`src/rtl/axis_controller_mux_pkg.sv`:
```
// Shared definitions for the axis_controller_mux command generator.
//   - FSM state encodings (IDLE=0, SEND=1)
//   - width helpers: slot word width, command word width, channel index width
package axis_controller_mux_pkg;

  localparam logic [0:0] ST_IDLE = 1'b0;
  localparam logic [0:0] ST_SEND = 1'b1;

  // One slot carries {addr, data} for a single channel.
  function automatic int calc_slot_w(input int addr_w, input int data_w);
    return addr_w + data_w;
  endfunction

  // Command word: constant header above CHANNELS slots.
  function automatic int calc_out_w(input int header_w, input int channels,
                                    input int addr_w, input int data_w);
    return header_w + channels * (addr_w + data_w);
  endfunction

  // Width of the channel index; a single-channel build still needs one bit.
  function automatic int calc_idx_w(input int channels);
    return (channels > 1) ? $clog2(channels) : 1;
  endfunction

endpackage

```
`src/rtl/axis_controller_slot.sv`:
```
// Combinational slot builder: selects channel index_i from the multi-channel
// sample and pairs it with that channel's register address.
// Ports:
//   index_i   channel index
//   sample_i  multi-channel sample, ch i at bits [(i+1)*DATA_WIDTH-1 : i*DATA_WIDTH]
//   slot_o    {addr(index_i), data(index_i)}
module axis_controller_slot
  import axis_controller_mux_pkg::*;
#(
  parameter int                    CHANNELS   = 2,
  parameter int                    DATA_WIDTH = 16,
  parameter int                    ADDR_WIDTH = 8,
  parameter logic [ADDR_WIDTH-1:0] ADDR_BASE  = 8'h11,
  parameter logic [ADDR_WIDTH-1:0] ADDR_STEP  = 8'h03,
  parameter int                    IDX_W      = calc_idx_w(CHANNELS)
) (
  input  logic [IDX_W-1:0]                 index_i,
  input  logic [CHANNELS*DATA_WIDTH-1:0]   sample_i,
  output logic [ADDR_WIDTH+DATA_WIDTH-1:0] slot_o
);

  logic [ADDR_WIDTH-1:0] idx_ext_s;
  logic [ADDR_WIDTH-1:0] addr_s;
  logic [DATA_WIDTH-1:0] data_s;

  // Address arithmetic wraps modulo 2^ADDR_WIDTH, so truncating the index first is harmless.
  assign idx_ext_s = ADDR_WIDTH'(index_i);
  assign addr_s    = ADDR_BASE + idx_ext_s * ADDR_STEP;

  // Channel data select; an out-of-range index yields zero data.
  always_comb begin
    data_s = {DATA_WIDTH{1'b0}};
    for (int c = 0; c < CHANNELS; c++) begin
      if (index_i == IDX_W'(c)) begin
        data_s = sample_i[c*DATA_WIDTH +: DATA_WIDTH];
      end else begin
        data_s = data_s;
      end
    end
  end

  assign slot_o = {addr_s, data_s};

endmodule

```
`src/rtl/axis_controller_mux.sv`:
```
// Rate-limited AXI-Stream register-write command generator.
// Accepts one multi-channel sample at most every cfg_period+1 cycles and emits
// {HEADER, slots} command words, either all channels in one beat (packed) or
// one channel per beat (sequential), with downstream backpressure and tlast.
// Ports:
//   aclk, areset      clock, synchronous active-high reset
//   cfg_period        minimum acceptance spacing minus one
//   cfg_mode          0 = packed, 1 = sequential
//   s_axis_*          sample input stream
//   m_axis_*          command output stream (registered)
//   sts_busy          not IDLE or rate counter still running
module axis_controller_mux
  import axis_controller_mux_pkg::*;
#(
  parameter int                      CHANNELS     = 2,
  parameter int                      DATA_WIDTH   = 16,
  parameter int                      ADDR_WIDTH   = 8,
  parameter logic [ADDR_WIDTH-1:0]   ADDR_BASE    = 8'h11,
  parameter logic [ADDR_WIDTH-1:0]   ADDR_STEP    = 8'h03,
  parameter int                      HEADER_WIDTH = 48,
  parameter logic [HEADER_WIDTH-1:0] HEADER       = 48'h000000250000,
  parameter int                      CNTR_WIDTH   = 32
) (
  input  logic                                                          aclk,
  input  logic                                                          areset,
  input  logic [CNTR_WIDTH-1:0]                                         cfg_period,
  input  logic                                                          cfg_mode,
  input  logic [CHANNELS*DATA_WIDTH-1:0]                                s_axis_tdata,
  input  logic                                                          s_axis_tvalid,
  output logic                                                          s_axis_tready,
  output logic [HEADER_WIDTH+CHANNELS*(ADDR_WIDTH+DATA_WIDTH)-1:0]      m_axis_tdata,
  output logic                                                          m_axis_tvalid,
  input  logic                                                          m_axis_tready,
  output logic                                                          m_axis_tlast,
  output logic                                                          sts_busy
);

  localparam int SLOT_W = calc_slot_w(ADDR_WIDTH, DATA_WIDTH);
  localparam int OUT_W  = calc_out_w(HEADER_WIDTH, CHANNELS, ADDR_WIDTH, DATA_WIDTH);
  localparam int IDX_W  = calc_idx_w(CHANNELS);
  localparam logic [IDX_W-1:0] LAST_IDX = IDX_W'(CHANNELS - 1);

  // Registered state
  logic [0:0]                   state_q,   state_d;
  logic [CNTR_WIDTH-1:0]        counter_q, counter_d;
  logic [IDX_W-1:0]             index_q,   index_d;
  logic [CHANNELS*DATA_WIDTH-1:0] sample_q, sample_d;
  logic                         mode_q,    mode_d;
  logic [OUT_W-1:0]             tdata_q,   tdata_d;
  logic                         tvalid_q,  tvalid_d;
  logic                         tlast_q,   tlast_d;

  // Next-beat construction
  logic                           accept_s;
  logic                           next_mode_s;
  logic [CHANNELS*DATA_WIDTH-1:0] src_sample_s;
  logic [IDX_W-1:0]               seq_index_s;
  logic                           seq_last_s;
  logic [SLOT_W-1:0]              seq_slot_s;
  logic [CHANNELS*SLOT_W-1:0]     packed_slots_s;
  logic [OUT_W-1:0]               packed_beat_s;
  logic [OUT_W-1:0]               seq_beat_s;
  logic [OUT_W-1:0]               next_beat_s;

  assign s_axis_tready = ~areset & (state_q == ST_IDLE) & (counter_q == {CNTR_WIDTH{1'b0}});
  assign accept_s      = s_axis_tvalid & s_axis_tready;

  // The output is registered, so the next beat is built from the incoming
  // sample on acceptance and from the latched copy while sending.
  assign src_sample_s = accept_s ? s_axis_tdata : sample_q;
  assign next_mode_s  = accept_s ? cfg_mode : mode_q;
  assign seq_index_s  = accept_s ? {IDX_W{1'b0}} : (index_q + IDX_W'(1));
  assign seq_last_s   = (seq_index_s == LAST_IDX);

  for (genvar c = 0; c < CHANNELS; c++) begin : g_packed_slot
    axis_controller_slot #(
      .CHANNELS   (CHANNELS),
      .DATA_WIDTH (DATA_WIDTH),
      .ADDR_WIDTH (ADDR_WIDTH),
      .ADDR_BASE  (ADDR_BASE),
      .ADDR_STEP  (ADDR_STEP),
      .IDX_W      (IDX_W)
    ) u_slot (
      .index_i  (IDX_W'(c)),
      .sample_i (src_sample_s),
      .slot_o   (packed_slots_s[c*SLOT_W +: SLOT_W])
    );
  end

  axis_controller_slot #(
    .CHANNELS   (CHANNELS),
    .DATA_WIDTH (DATA_WIDTH),
    .ADDR_WIDTH (ADDR_WIDTH),
    .ADDR_BASE  (ADDR_BASE),
    .ADDR_STEP  (ADDR_STEP),
    .IDX_W      (IDX_W)
  ) u_seq_slot (
    .index_i  (seq_index_s),
    .sample_i (src_sample_s),
    .slot_o   (seq_slot_s)
  );

  // Assemble packed and sequential beats; sequential keeps only slot 0 populated.
  always_comb begin
    packed_beat_s = {HEADER, packed_slots_s};
    seq_beat_s    = {OUT_W{1'b0}};
    seq_beat_s[SLOT_W-1:0] = seq_slot_s;
    seq_beat_s[OUT_W-1 -: HEADER_WIDTH] = HEADER;
    if (next_mode_s) begin
      next_beat_s = seq_beat_s;
    end else begin
      next_beat_s = packed_beat_s;
    end
  end

  // Rate counter: reloads on acceptance, otherwise counts down to zero and holds.
  always_comb begin
    if (accept_s) begin
      counter_d = cfg_period;
    end else if (counter_q != {CNTR_WIDTH{1'b0}}) begin
      counter_d = counter_q - CNTR_WIDTH'(1);
    end else begin
      counter_d = counter_q;
    end
  end

  // FSM next-state and output-register next values.
  always_comb begin
    state_d  = state_q;
    index_d  = index_q;
    sample_d = sample_q;
    mode_d   = mode_q;
    tdata_d  = tdata_q;
    tvalid_d = tvalid_q;
    tlast_d  = tlast_q;
    case (state_q)
      ST_IDLE: begin
        if (accept_s) begin
          state_d  = ST_SEND;
          sample_d = s_axis_tdata;
          mode_d   = cfg_mode;
          index_d  = {IDX_W{1'b0}};
          tdata_d  = next_beat_s;
          tvalid_d = 1'b1;
          tlast_d  = cfg_mode ? seq_last_s : 1'b1;
        end else begin
          tvalid_d = 1'b0;
        end
      end
      ST_SEND: begin
        if (m_axis_tready) begin
          if (tlast_q) begin
            state_d  = ST_IDLE;
            tvalid_d = 1'b0;
            tlast_d  = 1'b0;
          end else begin
            // Only sequential mode reaches here: present the next channel without a gap.
            index_d = seq_index_s;
            tdata_d = next_beat_s;
            tlast_d = seq_last_s;
          end
        end else begin
          tvalid_d = tvalid_q;
        end
      end
      default: begin
        state_d  = ST_IDLE;
        tvalid_d = 1'b0;
        tlast_d  = 1'b0;
      end
    endcase
  end

  // State registers with synchronous reset; reset drops any beat in flight.
  always_ff @(posedge aclk) begin
    if (areset) begin
      state_q   <= ST_IDLE;
      counter_q <= {CNTR_WIDTH{1'b0}};
      index_q   <= {IDX_W{1'b0}};
      sample_q  <= {(CHANNELS*DATA_WIDTH){1'b0}};
      mode_q    <= 1'b0;
      tdata_q   <= {OUT_W{1'b0}};
      tvalid_q  <= 1'b0;
      tlast_q   <= 1'b0;
    end else begin
      state_q   <= state_d;
      counter_q <= counter_d;
      index_q   <= index_d;
      sample_q  <= sample_d;
      mode_q    <= mode_d;
      tdata_q   <= tdata_d;
      tvalid_q  <= tvalid_d;
      tlast_q   <= tlast_d;
    end
  end

  assign m_axis_tdata  = tdata_q;
  assign m_axis_tvalid = tvalid_q;
  assign m_axis_tlast  = tlast_q;
  assign sts_busy      = (state_q != ST_IDLE) | (counter_q != {CNTR_WIDTH{1'b0}});

endmodule

```
`config.mk`:
```
export PLATFORM = ihp-sg13g2
export DESIGN_NAME = axis_controller_mux
export DESIGN_NICKNAME = d
export VERILOG_FILES = /design/src/rtl/axis_controller_mux_pkg.sv /design/src/rtl/axis_controller_slot.sv /design/src/rtl/axis_controller_mux.sv
export SDC_FILE = /design/constraint.sdc
export NUM_CORES = 1
export LEC_CHECK = 0
export BUFFER_PORTS_ARGS = -buffer_cell sg13g2_buf_4
export CAP_MARGIN = 10
export CORE_MARGIN = 30
export CORE_UTILIZATION = 35
export DETAILED_ROUTE_END_ITERATION = 8
export MAX_ROUTING_LAYER = Metal4
export PLACE_DENSITY = 0.54
export SLEW_MARGIN = 30
export SYNTH_ARGS = -nofsm -noshare
export SYNTH_HDL_FRONTEND = slang
export SYNTH_SLANG_ARGS = --single-unit
```
`constraint.sdc`:
```
create_clock -name aclk -period 2.7 [get_ports aclk]
set_input_delay 0.135 -clock aclk [delete_from_list [all_inputs] [get_ports aclk]]
set_output_delay 0.135 -clock aclk [all_outputs]
set_load 0.005 [all_outputs]
```
==> impl_metrics.yaml, run 1 <==
outcome:
  status: "finished, violations left"
  violations: "max-fanout violations"
placed_design:
  gp_congestion: 0.6609
  dp.final_hpwl_um: 22170
  place_ws_ps: 818.3
  placed_cells: 922
  io_buffer_count: 112
synth:
  synthFlopType: "dfrbpq_1"
  avgSynthCellArea_um2: 15.42
  synth_top_area_share_pct: 47.59
  synth.top_cells.by_area: "dfrbpq_1 (48%), a21oi_1 (8.1%), nand2_1 (6.8%)"
  yosysTopAreaCell: "dfrbpq_1"
  syn_inst: 701
  netlist_top_cells_count: "dfrbpq_1 (105), nand2_1 (101), a21oi_1 (96)"
  syn_area_um2: 10810
  synth_cell_types: 34
  synth_most_common_cell: "dfrbpq_1"
  ys_seq_area_share_pct: 47.59
  yosysWarnings: 1
  ys_seq_elements: 105
die:
  die_h_um: 235.7
  initial_core_util_pct: 35.48
  pin_count: 169
  rows: 46
  core-area_um2: 30460
  tap_cells: 0
  die-width_um: 235.7
  dieArea_um2: 55570
critical_path:
  worst_setup_path_end_kind: "output pin"
  required_ps: 2570
  reg2reg_slack_ps: 830
  r2r-start: "counter_q[10]"
  ff2ff_path_depth: 9
  crit_path_start: "counter_q[0]"
  crit_fanout: 8
  cp-endpoint: "s_axis_tready"
  critPathKind: "register to output pin"
  critPathArrivalTime_ps: 1900
  cp-start-kind: "register"
  r2r-end: "m_axis_tdata[9]"
global_routing:
  grt_busiest_layer: "Metal2"
  first_global_vias: 5471
  grt_use_metal4_pct: 0.06319
  grt_use_metal3_pct: 9.578
  grt_max_degree: 17
  gr-usage-metal2_pct: 15.90
  overflow: 0
  antenna_found_initial: 0
  track_usage_pct: 8.604
  grt_pass1_wl_um: 38430
finish:
  drive_gt1_share_pct: 15.00
  fillers: 1891
  nets: 1024
  syn2layout_area_growth_pct: 30.10
  diodes: 0
  utilization_pct: 46.16
  fin_cells: 960
route:
  drtAntennaViolNets: 0
  drt_wl_total_um: 26220
  metal2Wirelength_um: 14960
  drt_iter0_markers: 241
  drc: 0
  routedWlPerCell_um: 27.31
  vias: 5018
  drtPass1Iterations: 4
  wl_metal4_um: 324
  via_per_inst: 5.227
  wl_metal3_um: 10930
sta:
  drv_fanout: 1
  worstMarginPinSlew_ps: 461.3
  finClkSkew_ps: 3.322
  slew_headroom_pct: 81.60
  setup_viol: 0
  setup_slack_ps: 669.5
  hold_viol: 0
  min_period_ps: 2031
  period_share_pct: 75.21
  setup_tns_ps: 0
  rsz0062_at_grt: "false"
  max_freq_mhz: 492.5
  report.final.slew_viol_count: 0
cts:
  cts.clk_slew.worst_paths_ps: 30
  tritoncts: "built"
  cts_buffer_depth: 2
  cts_root_buffer: "buf_8"
  cts_sinks: 105
  cts_buffers: 17
  worstSkewPairLatency_ps: 300
  post-cts-setup-buffers: 0
  h-tree-depth: 4
power:
  p_total_w: 0.006002
  leakage_nw: 1092
  p_per_area_nw_per_um2: 426.9
  ir_drop_uv: 10490
flow_run:
  drv_cap: 0
hold_path:
  hold_path_class: "input pin to register"
## critical path: stages (launching register included)
cell and delay [ps]:
dfrbpq_1 210, nor3_1 300, nand3_1 220, buf_1 190, buf_1 170, nor2_1 120, nand3_1 180, nor2_1 100
buf_4 110
## stage by stage
stage                     hold WS (ps)  instance area (µm²)
after floorplan                  240.8                11960
after global placement           285.8                13050
after detailed placement         293.1                13050
after CTS                       0.2182                14030
after global routing             4.588                14060
final                            18.31                14060
## where the power goes
part	switching, W	total [W]	internal [W]
combinational	0.00113	0.00194	0.000814
clock	0.000456	0.00135	0.000895
sequential	0.000173	0.00271	0.00254
total	0.00176	0.00600	0.00425
## cell type report
class	instances	area (µm²)	area share (%)
Timing Repair Buffer	187	2299	16.35
Clock inverter	7	38.10	0.2710
Inverter	22	119.8	0.8516
Clock buffer	17	749.3	5.329
Multi-Input combinational cell	461	4543	32.31
Tie cell	161	1168	8.310
Sequential cell	105	5144	36.58
## logic make-up after synthesis
| family | after synthesis | share of synthesized area [%] |
|---|---|---|
| flip-flops | 105 | 47.59 |
| AO/OA/AOI/OAI | 175 | 14.91 |
| AND/OR/NAND/NOR | 253 | 21.59 |
| other | 2 | 0.1343 |
| buffers and inverters | 133 | 10.24 |
| multiplexers | 33 | 5.540 |
## registers in the layout, indices dropped and copies added, names as in the netlist
register,flops
m_axis_tvalid,1
counter_q,32
m_axis_tlast,1
m_axis_tdata,36
mode_q,1
index_q,1
sample_q,32
state_q,1
## how the worst min path moves through the flow
| stage | start | endpoint | slack, ps | cells after the start |
|---|---|---|---|---|
| finish | areset | m_axis_tdata[7] | 20 | 2 |
| detailed placement | sample_q[3] | sample_q[3] | 290 | 2 |
| global placement | sample_q[9] | sample_q[9] | 290 | 2 |
| CTS | s_axis_tdata[26] | sample_q[26] | 0.2 | 3 |
| global route | s_axis_tdata[26] | sample_q[26] | 5 | 3 |
| floorplan | s_axis_tdata[16] | sample_q[16] | 240 | 2 |
## cell usage in the layout, fill, tap and decap left out, types with 16 or more instances in the layout
cell / instances
o21ai_1: 72
mux2_1: 33
and2_1: 21
nand2_1: 101
buf_16: 16
inv_1: 29
nand3b_1: 20
buf_1: 60
tielo: 56
dfrbpq_1: 105
nand2b_1: 16
buf_4: 112
a21oi_1: 96
nor3_1: 27
tiehi: 105
## metal layers
metal,vias up,share of wire (%)
Metal5,-,0
Metal4,0,1.2
Metal3,52,42
Metal2,2195,57
Metal1,2771,-
## repair_timing
action / in CTS / in global routing
endpoints found under the setup margin: 0 / 0
gates resized for setup: 0 / 0
endpoints found under the hold margin: 13 / 2
hold buffers: 12 / 2
Power figures use the tool's default switching activity.
==> run 2: changes to the inputs <==
- clock period: 2.7 -> 1.9 ns (I/O delays scaled with it)
==> impl_metrics.yaml, run 2 (synthesis results as in run 1) <==
finish:
  nets: 1061
  syn2layout_area_growth_pct: 35.74
  final_cell_mix: "buf_4 (115), dfrbpq_1 (105), tiehi (105)"
  largest_register_ffs: 36
  fin_area_um2: 14670
  drive_gt1_share_pct: 15.55
  fillers: 1814
  diodes: 0
  final_common_cell: "buf_4"
cts:
  cts_buffer_depth: 2
  h-tree-depth: 4
  cts_buffers: 17
  cts.clk_slew.worst_paths_ps: 30
  ctsResizeCount: 0
  cts_sinks: 105
  worstSkewPairLatency_ps: 300
  tritoncts: "built"
  cts_root_buffer: "buf_8"
sta:
  report.final.slew_viol_count: 0
  hold_viol: 0
  period_share_pct: 92.06
  worstMarginPinSlew_ps: 448.6
  min_period_ps: 1749
  max_freq_mhz: 571.7
  drv_fanout: 1
  setup_slack_ps: 150.8
  rsz0062_at_grt: "false"
  finClkSkew_ps: 4.798
  slew_headroom_pct: 82.11
  setup_viol: 0
  setup_tns_ps: 0
global_routing:
  grt_max_degree: 17
  grt_pass1_wl_um: 39040
  antenna_found_initial: 0
  first_global_vias: 5511
  overflow: 0
  track_usage_pct: 8.690
route:
  drt_iter0_markers: 212
  wl_metal4_um: 648
  drtPass1Iterations: 6
  wl_metal3_um: 11110
  routedWlPerCell_um: 26.80
  drtAntennaViolNets: 0
  drc: 0
  via_per_inst: 5.287
  drt_wl_total_um: 26720
  vias: 5271
  metal2Wirelength_um: 14960
critical_path:
  crit_fanout: 8
  reg2reg_slack_ps: 280
  critPathBufInv: 2
  r2r-start: "counter_q[26]"
  critPathArrivalTime_ps: 1650
  critPathSlowestCell: "nor4_1"
  max_stage_delay_ps: 210
  required_ps: 1800
  cp-start-kind: "register"
  critPathKind: "register to output pin"
  r2r-end: "counter_q[14]"
  ff2ff_path_depth: 7
  crit_family: "simple AND/OR/NAND/NOR gates"
  crit_chain: "nor4_1 > nand3_1 > buf_1 > nor2_1 > nand3_1 > nor2_1 > buf_4"
  worst_setup_path_end_kind: "output pin"
placed_design:
  dp.final_hpwl_um: 22170
  dpl_cell_area_um2: 13120
  io_buffer_count: 112
  place_ws_ps: 279.0
  gp_congestion: 0.6603
hold_path:
  hold_path_class: "input pin to register"
  min-delay-start: "s_axis_tdata[1]"
  hold_depth: 3
  hold_end: "sample_q[1]"
die:
  die_h_um: 235.7
  core-area_um2: 30460
  dieArea_um2: 55570
  initial_core_util_pct: 35.48
  tap_cells: 0
  pin_count: 169
  die-width_um: 235.7
  rows: 46
outcome:
  status: "finished, violations left"
  violations: "max-fanout violations"
power:
  p_per_area_nw_per_um2: 591.4
  leakage_nw: 1076
  ir_drop_uv: 22800
  p_total_w: 0.008677
flow_run:
  drv_cap: 0
run 2: report_power, final:
group          internal [W]  switching, W  total [W]
clock network       0.00127      0.000660    0.00193
registers           0.00360      0.000242    0.00385
logic               0.00125       0.00165    0.00290
run 2: area by class of cell:
class	instances	area, µm²	share of cell area [%]
Clock buffer	17	749.3	5.108
Clock inverter	7	38.10	0.2597
Inverter	22	119.8	0.8162
Multi-Input combinational cell	461	4543	30.97
Sequential cell	105	5144	35.06
Tie cell	161	1168	7.964
Timing Repair Buffer	224	2908	19.82
run 2: how the worst max path moves through the flow:
stage	start	to	slack (ps)	cells after the start
final	counter_q[7]	s_axis_tready	150	7
after global routing	counter_q[18]	s_axis_tready	9	7
after CTS	counter_q[6]	s_axis_tready	130	7
after detailed placement	counter_q[26]	counter_q[14]	280	7
after global placement	counter_q[26]	counter_q[23]	340	7
after floorplan	counter_q[10]	counter_q[16]	550	9
run 2: worst register-to-register path, stage delays in order, from the launching register on:
cell	delay, ps
dfrbpq_1	220
nor4_2	250
nand4_1	250
or3_1	270
buf_2	160
buf_1	150
o21ai_1	130
a21oi_1	70
run 2: routing by layer:
metal,GRT usage (%),share of wire [%],vias to the layer above
Metal1,-,-,2841
Metal2,15.89,56,2327
Metal3,9.684,42,103
Metal4,0.2212,2.4,0
Metal5,-,0,-
run 2: per-stage QoR:
stage / instances / hold slack (ps) / utilization, %
floorplan: 860 / 200.8 / -
global placement: 925 / 269.6 / 43.06
detailed placement: 925 / 271.5 / 43.06
CTS: 995 / 0.1857 / 48.11
global route: 997 / 1.910 / 48.16
finish: 997 / 15.93 / 48.16
run 2: repair_timing:
action	CTS	global route
hold endpoints to repair	78	0
hold buffers	46	0
setup endpoints to repair	0	1
setup buffers	0	2
==> run 3: changes to the inputs <==
- CORE_UTILIZATION: 35 -> 40
- HOLD_SLACK_MARGIN: not set -> 0.02
- PLACE_DENSITY: 0.54 -> 0.6
==> impl_metrics.yaml, run 3 (synthesis results as in run 1) <==
power:
  switching_share_pct: 29.25
  intPower_w: 0.006144
  clockPowerShare_pct: 22.2
  p_comb_share_pct: 33.4
  power.switching_w: 0.002540
  p_per_area_nw_per_um2: 584.8
  ir_drop_uv: 16050
  leakage_nw: 826.0
  seqPwrFrac_pct: 44.4
sta:
  setup_viol: 0
  max_freq_mhz: 594.7
  period_share_pct: 88.50
  rsz0062_at_grt: "false"
  slew_headroom_pct: 81.88
  drv_fanout: 1
  hold_viol: 0
  finClkSkew_ps: 5.204
  min_period_ps: 1681
  setup_tns_ps: 0
  report.final.slew_viol_count: 0
  worstMarginPinSlew_ps: 454.3
critical_path:
  r2r-start: "counter_q[18]"
  critPathKind: "register to output pin"
  worst_setup_path_end_kind: "output pin"
  cp-start-kind: "register"
  crit_path_start: "counter_q[18]"
  critPathArrivalTime_ps: 1590
  crit_fanout: 6
  required_ps: 1800
route:
  wl_metal3_um: 10490
  drt_wl_total_um: 26620
  wl_metal4_um: 672
  metal2Wirelength_um: 15450
  vias: 5313
  routed.top_layer: "Metal4"
  via_per_inst: 5.250
  routedWlPerCell_um: 26.30
  drt_iter0_markers: 230
  drtAntennaViolNets: 0
  drc: 0
  drtPass1Iterations: 4
finish:
  drive_gt1_share_pct: 15.12
  nets: 1076
  final_common_cell: "buf_4"
  diodes: 0
  largest_register_ffs: 36
  fin_area_um2: 14850
  final_cell_mix: "buf_4 (113), dfrbpq_1 (105), tiehi (105)"
  syn2layout_area_growth_pct: 37.40
cts:
  cts.clk_slew.worst_paths_ps: 30
  worstSkewPairLatency_ps: 300
  tritoncts: "built"
  h-tree-depth: 4
  cts_buffers: 17
  cts_root_buffer: "buf_8"
  cts_buffer_depth: 2
  cts_sinks: 105
die:
  rows: 43
  initial_core_util_pct: 40.63
  tap_cells: 0
  pin_count: 169
  die-width_um: 224.4
  die_h_um: 224.4
  core-area_um2: 26600
  dieArea_um2: 50350
global_routing:
  first_global_vias: 5602
  overflow: 0
  grt_max_degree: 17
  antenna_found_initial: 0
  track_usage_pct: 9.483
  grt_pass1_wl_um: 39790
outcome:
  status: "finished, violations left"
  violations: "max-fanout violations"
flow_run:
  drv_cap: 0
placed_design:
  gp_congestion: 0.6700
  dp.final_hpwl_um: 21910
  dpl_cell_area_um2: 13120
  io_buffer_count: 112
hold_path:
  min-delay-start: "cfg_period[1]"
  hold_path_class: "input pin to register"
run 3: cell count changes in the layout (fill, tap and decap cells not counted), sizes merged:
cell         previous run  this run
dlygate4sd3            46        56
buf                   195       200
run 3: power by group through the flow:
stage	registers, W	clock network, W	logic [W]
floorplan	0.00379	0	0.00216
global placement	0.00386	0	0.00271
detailed placement	0.00388	0	0.00276
CTS	0.00385	0.00197	0.00284
global route	0.00389	0.00205	0.00322
finish	0.00385	0.00193	0.00290
run 3: area by class of cell:
type / instances / area, µm²
Clock buffer: 17 / 749.3
Clock inverter: 7 / 38.10
Fill cell: 1488 / 11750
Inverter: 22 / 119.8
Multi-Input combinational cell: 461 / 4554
Sequential cell: 105 / 5144
Tie cell: 161 / 1168
Timing Repair Buffer: 239 / 3077
run 3: layer usage:
metal	up-vias	track usage (%)
Metal5	-	-
Metal4	0	0.2215
Metal2	2342	18.14
Metal3	99	9.960
Metal1	2872	-
run 3: what timing repair did:
item                                   4_1_cts  5_1_grt
setup endpoints to repair                    0        2
setup buffers                                0        2
endpoints found under the hold margin       86        2
resized for setup                            0        2
hold buffers                                54        2
run 3: critical path: stages (launching register included):
cell and delay [ps]:
dfrbpq_1 210, nor4_2 250, nand4_1 200, buf_1 170, nor2_1 100, nand3_1 140, nor2_1 100, buf_4 110
run 3: path summary, 6_finish.rpt:
| check | end | slack [ps] | cells past startpoint |
|---|---|---|---|
| worst min register to register | sample_q[5] | 300 | 2 |
| worst min-delay path | counter_q[1] | 30 | 3 |
| worst max-delay path | s_axis_tready | 220 | 7 |
| worst max register to register | sample_q[28] | 230 | 9 |
run 3: through the flow:
stage | utilization [%] | cells | hold WS [ps] | power (W) | worst slack [ps]
floorplan | - | 860 | 200.8 | 0.005953 | 553.3
global placement | 49.32 | 930 | 261.9 | 0.006571 | 320.9
detailed placement | 49.32 | 930 | 266.9 | 0.006642 | 273.0
CTS | 55.60 | 1008 | 20.06 | 0.008665 | 63.72
global route | 55.82 | 1012 | 26.24 | 0.009165 | 7.505
finish | 55.82 | 1012 | 26.80 | 0.008685 | 218.5
